**config.mk**
```make
export PLATFORM = ihp-sg13g2
export DESIGN_NAME = menu_controller
export DESIGN_NICKNAME = d
export VERILOG_FILES = /design/src/rtl/menu_controller.sv
export SDC_FILE = /design/constraint.sdc
export NUM_CORES = 1
export LEC_CHECK = 0
export BUFFER_PORTS_ARGS = -buffer_cell sg13g2_buf_2
export CAP_MARGIN = 5
export CORE_ASPECT_RATIO = 0.8
export CORE_MARGIN = 20
export CORE_UTILIZATION = 24
export CTS_CLUSTER_DIAMETER = 120
export DETAILED_ROUTE_END_ITERATION = 12
export HOLD_SLACK_MARGIN = 0.1
export MAX_ROUTING_LAYER = Metal4
export PLACE_DENSITY = 0.43
export SETUP_SLACK_MARGIN = 0.02
export SYNTH_ARGS = -nofsm -noshare
export SYNTH_HDL_FRONTEND = slang
export SYNTH_SLANG_ARGS = --single-unit
```
**constraint.sdc**
```tcl
create_clock -name clk -period 2.4 [get_ports clk]
set_input_delay 0.24 -clock clk [delete_from_list [all_inputs] [get_ports clk]]
set_output_delay 0.24 -clock clk [all_outputs]
set_load 0.05 [all_outputs]
```
**src/rtl/menu_controller.sv**
```systemverilog
// Front end of the on-screen menu: debounces five push buttons and turns the
// resulting presses into cursor position, three phase durations and run state.
module menu_controller #(
    parameter int DEBOUNCE_CYCLES = 1000000,
    parameter int MIN_DUR         = 1,
    parameter int MAX_DUR         = 99,
    parameter int DEF_GREEN       = 10,
    parameter int DEF_YELLOW      = 3,
    parameter int DEF_RED         = 2
) (
    input  logic       clk,
    input  logic       rst_n,
    input  logic       btn_up,
    input  logic       btn_down,
    input  logic       btn_left,
    input  logic       btn_right,
    input  logic       btn_center,
    output logic [3:0] menu_sel,
    output logic [7:0] green_duration,
    output logic [7:0] yellow_duration,
    output logic [7:0] red_holding,
    output logic [1:0] run_state,
    output logic       sim_clear
);

    localparam int NB = 5;
    localparam int CW = $clog2(DEBOUNCE_CYCLES);
    localparam logic [CW-1:0] CNT_LAST = CW'(DEBOUNCE_CYCLES - 1);
    localparam logic [7:0] MIN_B = 8'(MIN_DUR);
    localparam logic [7:0] MAX_B = 8'(MAX_DUR);

    // Bit positions inside the packed button vector
    localparam int B_LEFT   = 0;
    localparam int B_RIGHT  = 1;
    localparam int B_DOWN   = 2;
    localparam int B_UP     = 3;
    localparam int B_CENTER = 4;

    typedef enum logic [1:0] {
        RUN_STOPPED = 2'b00,
        RUN_PLAYING = 2'b01,
        RUN_PAUSED  = 2'b10
    } run_e;

    typedef enum logic [2:0] {
        EV_NONE,
        EV_CENTER,
        EV_UP,
        EV_DOWN,
        EV_RIGHT,
        EV_LEFT
    } event_e;

    logic [NB-1:0] btn_raw;
    logic [NB-1:0] sync1_q, sync2_q;
    logic [NB-1:0] level_q, level_d, level_prev_q;
    logic [NB-1:0] press_q, press_d;
    logic [CW-1:0] cnt_q [NB];
    logic [CW-1:0] cnt_d [NB];

    assign btn_raw = {btn_center, btn_up, btn_down, btn_right, btn_left};

    // Counter runs only while the synchronised sample disagrees with the
    // accepted level; any agreement throws the partial count away.
    always_comb begin
        level_d = level_q;
        for (int i = 0; i < NB; i++) begin
            cnt_d[i] = '0;
            if (sync2_q[i] != level_q[i]) begin
                if (cnt_q[i] == CNT_LAST) begin
                    level_d[i] = sync2_q[i];
                end else begin
                    cnt_d[i] = cnt_q[i] + CW'(1);
                end
            end
        end
        press_d = level_q & ~level_prev_q;
    end

    // NOTE: every flop, including the counter array, is reset; a stale
    // count surviving reset would let a half-debounced press leak through.
    always_ff @(posedge clk or negedge rst_n) begin
        if (!rst_n) begin
            sync1_q      <= '0;
            sync2_q      <= '0;
            level_q      <= '0;
            level_prev_q <= '0;
            press_q      <= '0;
            for (int i = 0; i < NB; i++) cnt_q[i] <= '0;
        end else begin
            sync1_q      <= btn_raw;
            sync2_q      <= sync1_q;
            level_q      <= level_d;
            level_prev_q <= level_q;
            press_q      <= press_d;
            for (int i = 0; i < NB; i++) cnt_q[i] <= cnt_d[i];
        end
    end

    event_e ev;

    always_comb begin
        ev = EV_NONE;
        if      (press_q[B_CENTER]) ev = EV_CENTER;
        else if (press_q[B_UP])     ev = EV_UP;
        else if (press_q[B_DOWN])   ev = EV_DOWN;
        else if (press_q[B_RIGHT])  ev = EV_RIGHT;
        else if (press_q[B_LEFT])   ev = EV_LEFT;
    end

    function automatic logic [3:0] next_sel(input logic [3:0] s);
        case (s)
            4'd1:    return 4'd2;
            4'd2:    return 4'd3;
            4'd3:    return 4'd6;
            4'd6:    return 4'd7;
            4'd7:    return 4'd8;
            default: return 4'd1;
        endcase
    endfunction

    function automatic logic [3:0] prev_sel(input logic [3:0] s);
        case (s)
            4'd2:    return 4'd1;
            4'd3:    return 4'd2;
            4'd6:    return 4'd3;
            4'd7:    return 4'd6;
            4'd8:    return 4'd7;
            default: return 4'd8;
        endcase
    endfunction

    function automatic logic [7:0] bump(input logic [7:0] v, input logic inc);
        if (inc) return (v >= MAX_B) ? MAX_B : v + 8'd1;
        else     return (v <= MIN_B) ? MIN_B : v - 8'd1;
    endfunction

    logic [3:0] sel_q, sel_d;
    logic [7:0] green_q, green_d, yellow_q, yellow_d, red_q, red_d;
    run_e       run_q, run_d;
    logic       sim_clear_q, sim_clear_d;

    // NOTE: every _d gets its default before the case so no path infers a latch.
    always_comb begin
        sel_d       = sel_q;
        green_d     = green_q;
        yellow_d    = yellow_q;
        red_d       = red_q;
        run_d       = run_q;
        sim_clear_d = 1'b0;
        case (ev)
            EV_CENTER: begin
                case (sel_q)
                    4'd6: run_d = RUN_PLAYING;
                    4'd7: if (run_q == RUN_PLAYING) run_d = RUN_PAUSED;
                    4'd8: begin
                        run_d       = RUN_STOPPED;
                        sim_clear_d = (run_q != RUN_STOPPED);
                    end
                    default: ;
                endcase
            end
            EV_UP:   sel_d = prev_sel(sel_q);
            EV_DOWN: sel_d = next_sel(sel_q);
            EV_RIGHT, EV_LEFT: begin
                if (run_q != RUN_PLAYING) begin
                    case (sel_q)
                        4'd1:    green_d  = bump(green_q,  ev == EV_RIGHT);
                        4'd2:    yellow_d = bump(yellow_q, ev == EV_RIGHT);
                        4'd3:    red_d    = bump(red_q,    ev == EV_RIGHT);
                        default: ;
                    endcase
                end
            end
            default: ;
        endcase
    end

    always_ff @(posedge clk or negedge rst_n) begin
        if (!rst_n) begin
            sel_q       <= 4'd1;
            green_q     <= 8'(DEF_GREEN);
            yellow_q    <= 8'(DEF_YELLOW);
            red_q       <= 8'(DEF_RED);
            run_q       <= RUN_STOPPED;
            sim_clear_q <= 1'b0;
        end else begin
            sel_q       <= sel_d;
            green_q     <= green_d;
            yellow_q    <= yellow_d;
            red_q       <= red_d;
            run_q       <= run_d;
            sim_clear_q <= sim_clear_d;
        end
    end

    assign menu_sel        = sel_q;
    assign green_duration  = green_q;
    assign yellow_duration = yellow_q;
    assign red_holding     = red_q;
    assign run_state       = run_q;
    assign sim_clear       = sim_clear_q;

endmodule

```
Word-level counts from Yosys, hierarchy flattened --
Index checks and enable logic that the tools add are counted.
Cells by class: $add $sub $neg 11, magnitude comparators 6, equal/unequal tests 24, muxes and demuxes 31, bitwise gates (word level) 2, reduce and logical (&&, ||, !) cells 13
Operator list (number):
- 20-bit 2-to-1 mux | 10
- 20-bit by 1-bit adder with 20-bit output (second input constant) | 5
- 20-bit equality test (second input constant) | 5
- 8-bit 2-to-1 mux | 9
- 4-bit case mux with 5 select lines | 2
- 8-bit by 1-bit adder with 8-bit output (second input constant) | 3
- 8-bit by 7-bit >= comparator with 1-bit output (second input constant) | 3
- 8-bit by 1-bit <= comparator with 1-bit output (second input constant) | 3
- 8-bit by 1-bit subtractor with 8-bit output (second input constant) | 3
- 3-bit 2-to-1 mux | 5
- 3-bit AND reduction | 4
- 2-bit AND reduction | 5
- 4-bit by 2-bit equality test with 1-bit output (second input constant) | 2
- 4-bit by 3-bit equality test with 1-bit output (second input constant) | 2
- 4-bit case mux with 2 select lines | 1
- 3-bit by 2-bit equality test with 1-bit output (second input constant) | 2
- 3-bit equality test (second input constant) | 2
- 2-bit case mux with 3 select lines | 1
- 5-bit AND | 1
- 1-bit inequality test | 5
- 5-bit NOT | 1
- 4-bit by 1-bit equality test with 1-bit output (second input constant) | 1
- 4-bit equality test (second input constant) | 1
- 2-bit nonzero test | 2
- other kinds (8) | 9
Word-level totals: register bits 156, bits of input ports 7, output and inout bits 31, logic and storage cells 107

Logic depth before layout (Yosys ltp) --
Gate-level depths: netlist of the first run.
depth after elaboration 8, mapped depth 9, depth with buffers taken out 6

Worst setup path after synthesis of the first run --
OpenSTA, ideal clock, no wires.
path kind register to register, start register run_q[1], in the netlist run_state[1], end register yellow_q[2], in the netlist yellow_duration[2], library setup time 129 ps, arrival 1243 ps, data required time 2271 ps, path slack 1028 ps, cell stages (with the launch flop) 10, path buffers 3, clock period less this slack 1372 ps, cells stage by stage dfrbpq_1 -> buf_1 -> nand2b_1 -> and3_1 -> buf_1 -> nand3_1 -> buf_1 -> nor3_1 -> a221oi_1 -> o21ai_1
Between the ends: cells in the longest elaborated chain, start to end 2
Ends and longest elaborated chain:
- start, declared | line 140 | run_e run_q, run_d;
- start signal, assigned | line 192 | run_q <= run_d;
- 2-bit by 1-bit inequality test with 1-bit output | line 166 | if (run_q != RUN_PLAYING) begin
- 3-bit AND reduction (no line)
- end signal, assigned | line 183 | yellow_q <= 8'(DEF_YELLOW);
- end signal, assigned | line 190 | yellow_q <= yellow_d;
- end, declared | line 139 | logic [7:0] green_q, green_d, yellow_q, yellow_d, red_q, red_d;
Every way passes these cells. A chain may end at the register's enable or synchronous reset.

Final worst setup path of the first run --
start register press_q[4], end register red_q[3], in the netlist red_holding[3]
Between the ends: cells in the longest elaborated chain, start to end 4, elaborated cells between the ends (all ways) 6, those cells by class eq/ne (2); mux (2); reduce/logical (2)
Ends and longest elaborated chain:
- start, declared | line 57 | logic [NB-1:0] press_q, press_d;
- start signal, assigned | line 95 | press_q <= press_d;
- 3-bit 2-to-1 mux * | line 104 | if (press_q[B_CENTER]) ev = EV_CENTER;
- 3-bit equality test (on tied branches) | line 151, 170
- 2-bit OR reduction | line 151 | case (ev)
- 3-bit AND reduction (no line)
- end signal, assigned | line 184 | red_q <= 8'(DEF_RED);
- end signal, assigned | line 191 | red_q <= red_d;
- end, declared | line 139
Every way passes the cells marked *; elsewhere a longest branch is shown, timed or not.

==> metrics, run 1 <==
Crit Reg-Reg Endpoint red_holding[3]$_DFFE_PN0P_; Die Ht 261 um; post-synthesis sequential area ratio 52.3%; DRC violations left 0; clk sinks 156; number of global-route vias before repair 6515; final std cells w/o fill 964; share of layout cells above drive strength 1 10.3%; GRT Residual Overflow 0; Post-CTS Hold Buffers 5; slew of the pin with the lowest slew margin 461 ps; Detailed Place HPWL 17700 um; DRT iter0 DRCs 293; total track usage 5.53%; DR vias/cell 6.27; number of max-slew violations in the final report 0; share of Yosys cell area claimed by the top area cell type 52.3%; Die W 316 um; static leakage 2760 nW; max-fanout violation count 1; Mapped Cells 878; Ports 38; Clock transition at path regs 30 ps; Comb power frac 1.4%; clk buf depth 3; die area 82400 sq um; final setup fails 0; clock skew 7.34 ps; Crit path arrival time 1740 ps; drt total wl 24600 um; wire per inst 25.5 um; Switching Share 15.0%; top post-synthesis cells by area dfrbpq_1 (52%), nor2_1 (7.4%), xnor2_1 (5.5%); ys flop type dfrbpq_1; TNS Setup 0 ps; Reg power frac 54.4%; Final Hold Fails 0; Clock Power Share 44.2%; fin crit share 62.5%; first-pass detailed-route iteration total 4; Synth area leader dfrbpq_1; synthesized cell area 14600 sq um; Max-slew headroom 81.6%; Syn. warnings 1; # port buffers 37; power per cell area 397 nW/um^2; Post-CTS Setup Inserts 0; Worst Setup EP red_holding[3]$_DFFE_PN0P_; Internal 5.55 mW; HP Class primary input to asynchronous set/reset pin; Worst R2R Setup Slack 900 ps; # Max-Cap Violations 0; crit start category flop; placed cell count 906; dpl ws 879 ps; Worst setup EP type flop; CTS tree done; distinct cell type count after synthesis 34; f_max 0.666 GHz; R2R Path Start press_q[4]$_DFF_PN0_; clock root buffer buf_8; failing checks max-fanout violations; fill count 3977; Final Power 6.54 mW; H-tree depth 5; RSZ-0062 raised after global routing false; top cells by count, synth dfrbpq_1 (156), nor2_1 (148), o21ai_1 (58), xnor2_1 (55), nand2_1 (53); worst vdd ir 4540 uV; PostCTS Resize Cnt 0; CP startpoint press_q[4]$_DFF_PN0_; vias after detailed routing 6042; Initial Util 24.6%; area grow syn2layout 12.6%; FF-to-FF path depth 8; remaining antenna violation count 0; outcome finished, violations left; wire length of the first global-routing pass 40400 um; Worst Path Required 2640 ps; CTS Buf Count 49; initial antenna violation count 0; Period minus WS final 1500 ps; CP Class flop to flop; most frequent cell after synthesis dfrbpq_1; largest net degree at the start of global routing 17; syn_nets 885; Synth Register Bits 156; RePlAce Congestion 0.562; nets 969; Core ar. 59400 sq um; worst setup slack after layout 900 ps; Clock Latency Late Sink 370 ps; Max FO, Critical Path 8; Well Taps 0; row count 57; P_sw 982 uW; mean area per synthesized cell 16.6 sq um; fin util 27.7%; ant diodes 0
[power groups by stage]
stage | clock [mW] | combinational (mW) | sequential, mW
final | 2.89 | 0.0889 | 3.56
after global routing | 3.06 | 0.103 | 3.56
after floorplan | 0 | 0.0308 | 3.59
after CTS | 2.94 | 0.0935 | 3.56
after detailed placement | 0 | 0.0873 | 3.59
after global placement | 0 | 0.0901 | 3.59
[layer usage]
| metal | GRT usage, % | wire [um] | part of all wire (%) | vias up |
|---|---|---|---|---|
| Metal1 | - | - | - | 3234 |
| Metal2 | 8.66 | 12000 | 49 | 2779 |
| Metal3 | 7.49 | 12400 | 51 | 29 |
| Metal4 | 0 | 85 | 0.35 | 0 |
| Metal5 | - | 0 | 0 | - |
[critical path, cell delays in order (launching register included)]
cell and delay [ps]:
dfrbpq_1 230, nor3_2 160, nand2_1 210, buf_1 200, buf_1 150, nor3_1 160
a221oi_1 110, nand2b_1 110, o21ai_1 40
[logic make-up after synthesis]
group                  synth area share, %
AND/OR/NAND/NOR                       23.7
flip-flops                            52.3
multiplexers                          1.12
buffers and inverters                 4.84
AO/OA/AOI/OAI                         7.72
XOR/XNOR                              10.3
[metrics by stage]
stage | area, sq um | hold slack, ps
after detailed placement | 14900 | 184
after floorplan | 14600 | 184
final | 16500 | 153
after global routing | 16500 | 173
after global placement | 14900 | 185
after CTS | 16500 | 167
[state kept, by name, indices dropped and copies added (netlist names)]
name	cells
cnt_q	100
green_duration	8
red_holding	8
yellow_duration	8
level_prev_q	5
level_q	5
press_q	5
sync1_q	5
sync2_q	5
menu_sel	4
run_state	2
sim_clear	1
[area by class of cell]
type | count | area (sq um) | area share (%)
flip-flops and latches | 156 | 7640 | 46.4
clock inverters | 4 | 21.8 | 0.132
clock buffers | 49 | 1500 | 9.14
repair buffers | 94 | 806 | 4.89
inverters | 41 | 223 | 1.36
multi-input cells | 620 | 6260 | 38.1
[worst min path at each step]
stage,cells after the start,startpoint,to
final,1,rst_n,cnt_q[61]$_DFF_PN0_
after floorplan,0,sync1_q[0]$_DFF_PN0_,sync2_q[0]$_DFF_PN0_
after detailed placement,0,sync1_q[3]$_DFF_PN0_,sync2_q[3]$_DFF_PN0_
after global placement,0,sync1_q[1]$_DFF_PN0_,sync2_q[1]$_DFF_PN0_
after global routing,1,rst_n,cnt_q[61]$_DFF_PN0_
after CTS,1,rst_n,cnt_q[61]$_DFF_PN0_
[cell usage in the layout, fill, tap and decap left out, drive strengths merged]
cell type	instances
and3	10
xor2	49
a221oi	8
nor4	20
or3	5
and2	16
nand3	41
nand3b	3
a21oi	32
nand4	25
a22oi	7
mux2	9
a21o	9
and4	9
nor2b	15
inv	45
buf	138
or2	7
nand2	53
nor3	26
o21ai	58
or4	2
nand2b	11
xnor2	55
dlygate4sd3	5
dfrbpq	156
nor2	150
(Power assumes the default switching activity.)
==> run 2, diff against run 1 <==
--- a/config.mk
+++ b/config.mk
@@ -5,6 +5,7 @@
 export SDC_FILE = /design/constraint.sdc
 export NUM_CORES = 1
 export LEC_CHECK = 0
+export ABC_AREA = 1
 export BUFFER_PORTS_ARGS = -buffer_cell sg13g2_buf_2
 export CAP_MARGIN = 5
 export CORE_ASPECT_RATIO = 0.8
@@ -14,7 +15,7 @@
 export DETAILED_ROUTE_END_ITERATION = 12
 export HOLD_SLACK_MARGIN = 0.1
 export MAX_ROUTING_LAYER = Metal4
-export PLACE_DENSITY = 0.43
+export PLACE_DENSITY = 0.44
 export SETUP_SLACK_MARGIN = 0.02
 export SYNTH_ARGS = -nofsm -noshare
 export SYNTH_HDL_FRONTEND = slang
==> constraint.sdc (replaced) <==
create_clock -name clk -period 1.5 [get_ports clk]
set_input_delay 0.15 -clock clk [delete_from_list [all_inputs] [get_ports clk]]
set_output_delay 0.15 -clock clk [all_outputs]
set_load 0.05 [all_outputs]
==> run 2 against run 1 <==
  * The run ends with max-fanout violations, negative setup slack unresolved
  * Hold slack gained 39 ps
  * Fmax fell by 2.4%
  * Global-route usage is 0.061 points lower
  * Via count grew 2.3%
  * Register-to-register slack worse by 940 ps
  * Critical path type unchanged
  * Critical endpoint is now cnt_q[99]$_DFF_PN0_
  * Largest power group unchanged
  * Highest routed layer unchanged
==> metrics, run 2 <==
crit start category flop (unchanged); Crit path arrival time 1790 ps (was 1740 ps); cell family with most CP delay simple AND/OR/NAND/NOR gates (unchanged); Well Taps 0 (unchanged); Max FO, Critical Path 3 (was 8); Clock Latency Late Sink 370 ps (about the same); initial antenna violation count 0 (unchanged); Core ar. 55300 sq um (was 59400 sq um); slew of the pin with the lowest slew margin 305 ps (was 461 ps); DRT iter0 DRCs 203 (was 293); share of layout cells above drive strength 1 14.4% (was 10.3%); failing checks max-fanout violations, negative setup slack (was max-fanout violations); simple-gate share of the synthesized area 28.9% (was 23.7%); largest net degree at the start of global routing 17 (unchanged); CTS tree done (unchanged); Die Ht 253 um (was 261 um); HP Class flop to flop (was primary input to asynchronous set/reset pin); synthesized cell area 13600 sq um (was 14600 sq um); clock skew 9.84 ps (was 7.34 ps); RePlAce Congestion 0.578 (was 0.562); Worst setup EP type flop (unchanged); top post-synthesis cells by area dfrbpq_1 (56%), nor2_1 (8.4%), nor3_1 (7.1%) (was dfrbpq_1 (52%), nor2_1 (7.4%), xnor2_1 (5.5%)); Buf/Inv on CP 1 (was 2); most frequent cells in the layout inv_1 (155), nor2_1 (150), dfrbpq_1 (147) (was dfrbpq_1 (156), nor2_1 (148), o21ai_1 (58)); fin area 16500 sq um (about the same); Detailed Place HPWL 16900 um (was 17700 um); worst path cell trace nand3_1 -> nor3_2 -> nand3_1 -> nor3_2 -> nand3_1 -> nor3_2 -> nand3_1 -> buf_1 -> nor3_2 -> nand3_1 -> nand2_1 -> nor2b_1 (was nor3_2 -> nand2_1 -> buf_1 -> buf_1 -> nor3_1 -> a221oi_1 -> nand2b_1 -> o21ai_1); multiplexer area fraction after synthesis 0.798% (was 1.12%); ant diodes 0 (unchanged); die area 77600 sq um (was 82400 sq um); Slowest-stage cell, CP dfrbpq_2 (was dfrbpq_1); Synth Register Bits 156 (unchanged); mean area per synthesized cell 15.3 sq um (was 16.6 sq um); worst vdd ir 13400 uV (was 4540 uV); H-tree depth 5 (unchanged); syn_nets 898 (was 885); Compound-Gate Fraction of Synth Area 5.69% (was 7.72%); Top cell by count, worst path nand3_1 (was buf_1); DR vias/cell 5.68 (was 6.27); Max-slew headroom 87.8% (was 81.6%); largest family of logic cells by synthesized area simple AND/OR/NAND/NOR gates (unchanged); drt total wl 23100 um (was 24600 um); wire per inst 21.2 um (was 25.5 um); clk buf depth 3 (unchanged); share of Yosys cell area claimed by the top area cell type 56.0% (was 52.3%); Mapped Cells 891 (was 878); outcome finished, violations left (unchanged); worst setup slack after layout -37.0 ps (was 900 ps); clk sinks 156 (unchanged); ys flop type dfrbpq_1 (unchanged); commonest non-fill, non-tap cell in the layout inv_1 (was dfrbpq_1); RSZ-0062 raised after global routing true (was false); most frequent cell after synthesis nor2_1 (was dfrbpq_1); row count 55 (was 57); final setup fails 3 (was 0); CTS Buf Count 49 (unchanged); CP Class flop to flop (unchanged); # Max-Cap Violations 0 (unchanged); Worst Path Required 1750 ps (was 2640 ps); power per cell area 630 nW/um^2 (was 397 nW/um^2); fill count 3738 (was 3977); DRC violations left 0 (unchanged); GRT Residual Overflow 0 (unchanged); area post-placement 14600 sq um (was 14900 sq um); # port buffers 37 (unchanged); remaining antenna violation count 0 (unchanged); f_max 0.651 GHz (was 0.666 GHz); CP max stage delay 180 ps (was 230 ps); fin crit share 102% (was 62.5%); Ports 38 (unchanged); area grow syn2layout 21.3% (was 12.6%); Clock transition at path regs 30 ps (about the same); first-pass detailed-route iteration total 4 (unchanged); vias after detailed routing 6183 (was 6042); Initial Util 24.7% (was 24.6%); Die W 306 um (was 316 um); wire length of the first global-routing pass 37600 um (was 40400 um); total track usage 5.47% (was 5.53%); clock root buffer buf_8 (unchanged); Final Hold Fails 0 (unchanged); Largest register FFs 100 (unchanged); Syn. warnings 1 (unchanged); max-fanout violation count 1 (unchanged); distinct cell type count after synthesis 24 (was 34); hold_ws 192 ps (was 153 ps); post-synthesis sequential area ratio 56.0% (was 52.3%); number of global-route vias before repair 6554 (was 6515); XOR/XNOR share of the synthesized area 1.92% (was 10.3%); top cells by count, synth nor2_1 (157), dfrbpq_1 (156), inv_1 (155), nor3_1 (106), nand2_1 (86) (was dfrbpq_1 (156), nor2_1 (148), o21ai_1 (58), xnor2_1 (55), nand2_1 (53)); Synth area leader dfrbpq_1 (unchanged); number of max-slew violations in the final report 0 (unchanged); Period minus WS final 1540 ps (was 1500 ps); static leakage 2490 nW (was 2760 nW); most flop-heavy register cnt_q (unchanged); nets 1092 (was 969)
## run 2: changes by cell type in the layout (fill, tap and decap cells not counted), moves of 26 or more
cell	previous run	this run
inv_1	45	155
nand2_1	53	79
xor2_1	49	5
nor3_1	22	93
buf_1	49	96
xnor2_1	55	13
## run 2: cells by family after synthesis
kind of cell,Yosys count
simple gates,465
buf+inv,164
flops,156
compound gates,82
xor+xnor,18
mux,6
## run 2: final cells by class
type	count	area, sq um	area share, %
Timing Repair Buffer	152	1260	7.60
Multi-Input combinational cell	571	5230	31.6
Inverter	155	851	5.14
Sequential cell	156	7660	46.3
Clock buffer	51	1520	9.18
Clock inverter	4	21.8	0.132
## run 2: metrics by stage
step	TNS (ps)	util (%)	setup slack (ps)	power, mW	std cells
6_report	-57.7	29.9	-37.0	10.4	1089
3_3_place_gp	-60.1	26.4	-36.6	5.87	1008
2_1_floorplan	-309	-	-76.1	5.77	891
3_5_place_dp	-298	26.4	-74.9	5.87	1008
5_1_grt	-2860	29.9	-215	10.7	1089
4_1_cts	-28.2	29.5	-21.7	10.5	1072
## run 2: path summary, 6_finish.rpt
path                                 startpoint                   end  slack (ps)  depth (start not counted)
min in group asynchronous                 rst_n   cnt_q[45]$_DFF_PN0_         420                          2
min                        sync1_q[0]$_DFF_PN0_  sync2_q[0]$_DFF_PN0_         190                          0
max in group asynchronous                 rst_n  sync2_q[4]$_DFF_PN0_         570                          5
max reg2reg                 cnt_q[82]$_DFF_PN0_   cnt_q[99]$_DFF_PN0_         -40                         12
max                         cnt_q[82]$_DFF_PN0_   cnt_q[99]$_DFF_PN0_         -40                         12
min reg2reg                sync1_q[0]$_DFF_PN0_  sync2_q[0]$_DFF_PN0_         190                          0
## run 2: repair_timing
item | in CTS | in global routing
hold endpoints to repair | 7 | 0
gates resized for setup | 3 | 34
gates cloned | 0 | 0
setup buffers | 3 | 17
hold buffers | 6 | 0
setup endpoints to repair | 9 | 29
pin swaps | 4 | 16
## run 2: worst reg2reg max path: cells and delay by family, from the launching register on
kind / cells / stage delay [ps]
flops: 1 / 180
buf+inv: 1 / 110
simple gates: 11 / 1130
## run 2: layer usage
metal | wire (um) | vias up | part of all wire, % | global-route usage [%]
Metal5 | 0 | - | 0 | -
Metal4 | 133 | 0 | 0.58 | 0
Metal3 | 11600 | 34 | 50 | 7.50
Metal2 | 11400 | 2742 | 49 | 8.40
Metal1 | - | 3407 | - | -
## run 2: power breakdown
group	switching, mW	internal (mW)
Combinational	0.105	0.0478
Sequential	0.0127	5.67
Clock	1.40	3.18
==> run 3, diff against run 2 <==
--- a/config.mk
+++ b/config.mk
@@ -5,7 +5,7 @@
 export SDC_FILE = /design/constraint.sdc
 export NUM_CORES = 1
 export LEC_CHECK = 0
-export ABC_AREA = 1
+export ABC_AREA = 0
 export BUFFER_PORTS_ARGS = -buffer_cell sg13g2_buf_2
 export CAP_MARGIN = 5
 export CORE_ASPECT_RATIO = 0.8
@@ -15,7 +15,7 @@
 export DETAILED_ROUTE_END_ITERATION = 12
 export HOLD_SLACK_MARGIN = 0.1
 export MAX_ROUTING_LAYER = Metal4
-export PLACE_DENSITY = 0.44
+export PLACE_DENSITY = 0.43
 export SETUP_SLACK_MARGIN = 0.02
 export SYNTH_ARGS = -nofsm -noshare
 export SYNTH_HDL_FRONTEND = slang
==> constraint.sdc (replaced) <==
create_clock -name clk -period 1.9 [get_ports clk]
set_input_delay 0.19 -clock clk [delete_from_list [all_inputs] [get_ports clk]]
set_output_delay 0.19 -clock clk [all_outputs]
set_load 0.05 [all_outputs]
==> run 3 against run 2 <==
  * The flow finishes with violations (max-fanout violations)
  * Hold slack got worse by 0.92 ps
  * Wire length rose by 6.5%
  * Sequential share of layout area about the same
  * Via count is 2.0% lower
  * Global-route usage grew 0.14 points
  * Register-to-register slack improved by 430 ps
  * Count of clock-buffer cells in the layout shrank 2
  * Highest routed layer unchanged
  * Clock skew is 1.9 ps lower
  * Total power down 21%
  * Final cell count fell by 11%
  * Largest power group unchanged
==> metrics, run 3 (synthesis gave the netlist of run 1 again) <==
Multi-input gate area 6260 sq um (was 5230 sq um); Final Power 8.25 mW (was 10.4 mW); Clock transition at path regs 30 ps (about the same); ant diodes 0 (unchanged); Die W 316 um (was 306 um); row count 57 (was 55); RePlAce Congestion 0.564 (was 0.578); area grow syn2layout 12.9% (was 21.3%); worst path cell trace nor3_2 -> nand3_1 -> nor3_1 -> buf_1 -> o21ai_1 -> o21ai_1 -> o21ai_1 (was nand3_1 -> nor3_2 -> nand3_1 -> nor3_2 -> nand3_1 -> nor3_2 -> nand3_1 -> buf_1 -> nor3_2 -> nand3_1 -> nand2_1 -> nor2b_1); share of layout cells above drive strength 1 10.6% (was 14.4%); clk sinks 156 (unchanged); largest net degree at the start of global routing 17 (unchanged); Clock Latency Late Sink 370 ps (about the same); nets 973 (was 1092); Detailed Place HPWL 17900 um (was 16900 um); DRC violations left 0 (unchanged); worst vdd ir 9080 uV (was 13400 uV); Max-slew headroom 82.0% (was 87.8%); Top cell by count, worst path o21ai_1 (was nand3_1); hold_ws 191 ps (was 192 ps); CTS Buf Count 49 (unchanged); clk buf depth 3 (unchanged); die area 82400 sq um (was 77600 sq um); Worst Path Required 2160 ps (was 1750 ps); Crit path arrival time 1760 ps (was 1790 ps); wire length of the first global-routing pass 40900 um (was 37600 um); CP Class flop to flop (unchanged); crit start category flop (unchanged); # port buffers 37 (unchanged); Final Hold Fails 0 (unchanged); cell family with most CP delay simple AND/OR/NAND/NOR gates (unchanged); GRT Residual Overflow 0 (unchanged); CP max stage delay 330 ps (was 180 ps); clock skew 7.93 ps (was 9.84 ps); Post-CTS Hold Buffers 5 (was 6); Max FO, Critical Path 7 (was 3); DR vias/cell 6.26 (was 5.68); vias after detailed routing 6058 (was 6183); DRT iter0 DRCs 213 (was 203); Core ar. 59400 sq um (was 55300 sq um); drt total wl 24600 um (was 23100 um); TNS Setup 0 ps (was -57.7 ps); fill count 3990 (was 3738); Period minus WS final 1510 ps (was 1540 ps); Post-CTS Setup Inserts 0 (was 3); # Max-Cap Violations 0 (unchanged); Die Ht 261 um (was 253 um); outcome finished, violations left (unchanged); HP Class flop to flop (unchanged); number of max-slew violations in the final report 0 (unchanged); static leakage 2760 nW (was 2490 nW); clock root buffer buf_8 (unchanged); slew of the pin with the lowest slew margin 453 ps (was 305 ps); commonest non-fill, non-tap cell in the layout dfrbpq_1 (was inv_1); power per cell area 500 nW/um^2 (was 630 nW/um^2); Slowest-stage cell, CP nor3_1 (was dfrbpq_2); PostCTS Resize Cnt 0 (was 3); most frequent cells in the layout dfrbpq_1 (156), nor2_1 (148), o21ai_1 (58) (was inv_1 (155), nor2_1 (150), dfrbpq_1 (147)); CTS tree done (unchanged); Largest register FFs 100 (unchanged); Well Taps 0 (unchanged); final setup fails 0 (was 3); max-fanout violation count 1 (unchanged); RSZ-0062 raised after global routing false (was true); Buf/Inv on CP 1 (unchanged); total track usage 5.61% (was 5.47%); remaining antenna violation count 0 (unchanged); wire per inst 25.4 um (was 21.2 um); fin crit share 79.2% (was 102%); f_max 0.664 GHz (was 0.651 GHz); Worst setup EP type flop (unchanged); most flop-heavy register cnt_q (unchanged); H-tree depth 5 (unchanged); fin util 27.8% (was 29.9%); area taken by flip-flops and latches 7640 sq um (was 7660 sq um); Initial Util 24.6% (was 24.7%); first-pass detailed-route iteration total 4 (unchanged); number of global-route vias before repair 6650 (was 6554); initial antenna violation count 0 (unchanged); failing checks max-fanout violations (was max-fanout violations, negative setup slack); Ports 38 (unchanged)
[run 3: cell types whose count changed in the layout (fill, tap and decap cells not counted), sizes merged, moves of 10 or more]
cell   change
and2      +10
buf       -55
inv      -114
nand2     -33
nand4     +11
nor3      -94
nor4      +11
o21ai     +24
xnor2     +42
xor2      +44
[run 3: layout make-up]
type / instances / area share, %
multi-input cells: 620 / 38.0
flip-flops and latches: 156 / 46.3
clock inverters: 4 / 0.132
inverters: 41 / 1.35
repair buffers: 98 / 5.07
clock buffers: 49 / 9.12
[run 3: worst register-to-register path, stage delays in order, from the launching register on]
cell,delay [ps]
dfrbpq_1,230
nor3_2,170
nand3_1,210
nor3_1,330
buf_1,220
o21ai_1,80
o21ai_1,100
o21ai_1,50
[run 3: path summary, 6_finish.rpt]
kind	from	to	slack, ps	depth (start not counted)
worst max-delay path	press_q[4]$_DFF_PN0_	yellow_duration[3]$_DFFE_PN0P_	390	7
worst min-delay path	sync1_q[2]$_DFF_PN0_	sync2_q[2]$_DFF_PN0_	190	0
worst max register to register	press_q[4]$_DFF_PN0_	yellow_duration[3]$_DFFE_PN0P_	390	7
worst min register to register	sync1_q[2]$_DFF_PN0_	sync2_q[2]$_DFF_PN0_	190	0
max in group asynchronous	rst_n	cnt_q[78]$_DFF_PN0_	1230	4
min in group asynchronous	rst_n	cnt_q[68]$_DFF_PN0_	220	2
[run 3: through the flow]
stage	area, sq um	worst slack (ps)	std cells
5_1_grt	16500	191	968
4_1_cts	16500	378	968
2_1_floorplan	14600	528	878
3_5_place_dp	14900	381	910
3_3_place_gp	14900	414	910
6_report	16500	394	968
[run 3: power by group]
part           internal (mW)  switching (mW)
Sequential              4.48          0.0191
Combinational         0.0374          0.0751
Clock                   2.50            1.14
[run 3: routing by layer]
metal / track usage, % / share of wire (%) / vias to the layer above / wire length, um
Metal1: - / - / 3228 / -
Metal2: 8.67 / 49 / 2799 / 12100
Metal3: 7.68 / 50 / 31 / 12400
Metal4: 0 / 0.55 / 0 / 136
Metal5: - / 0 / - / 0
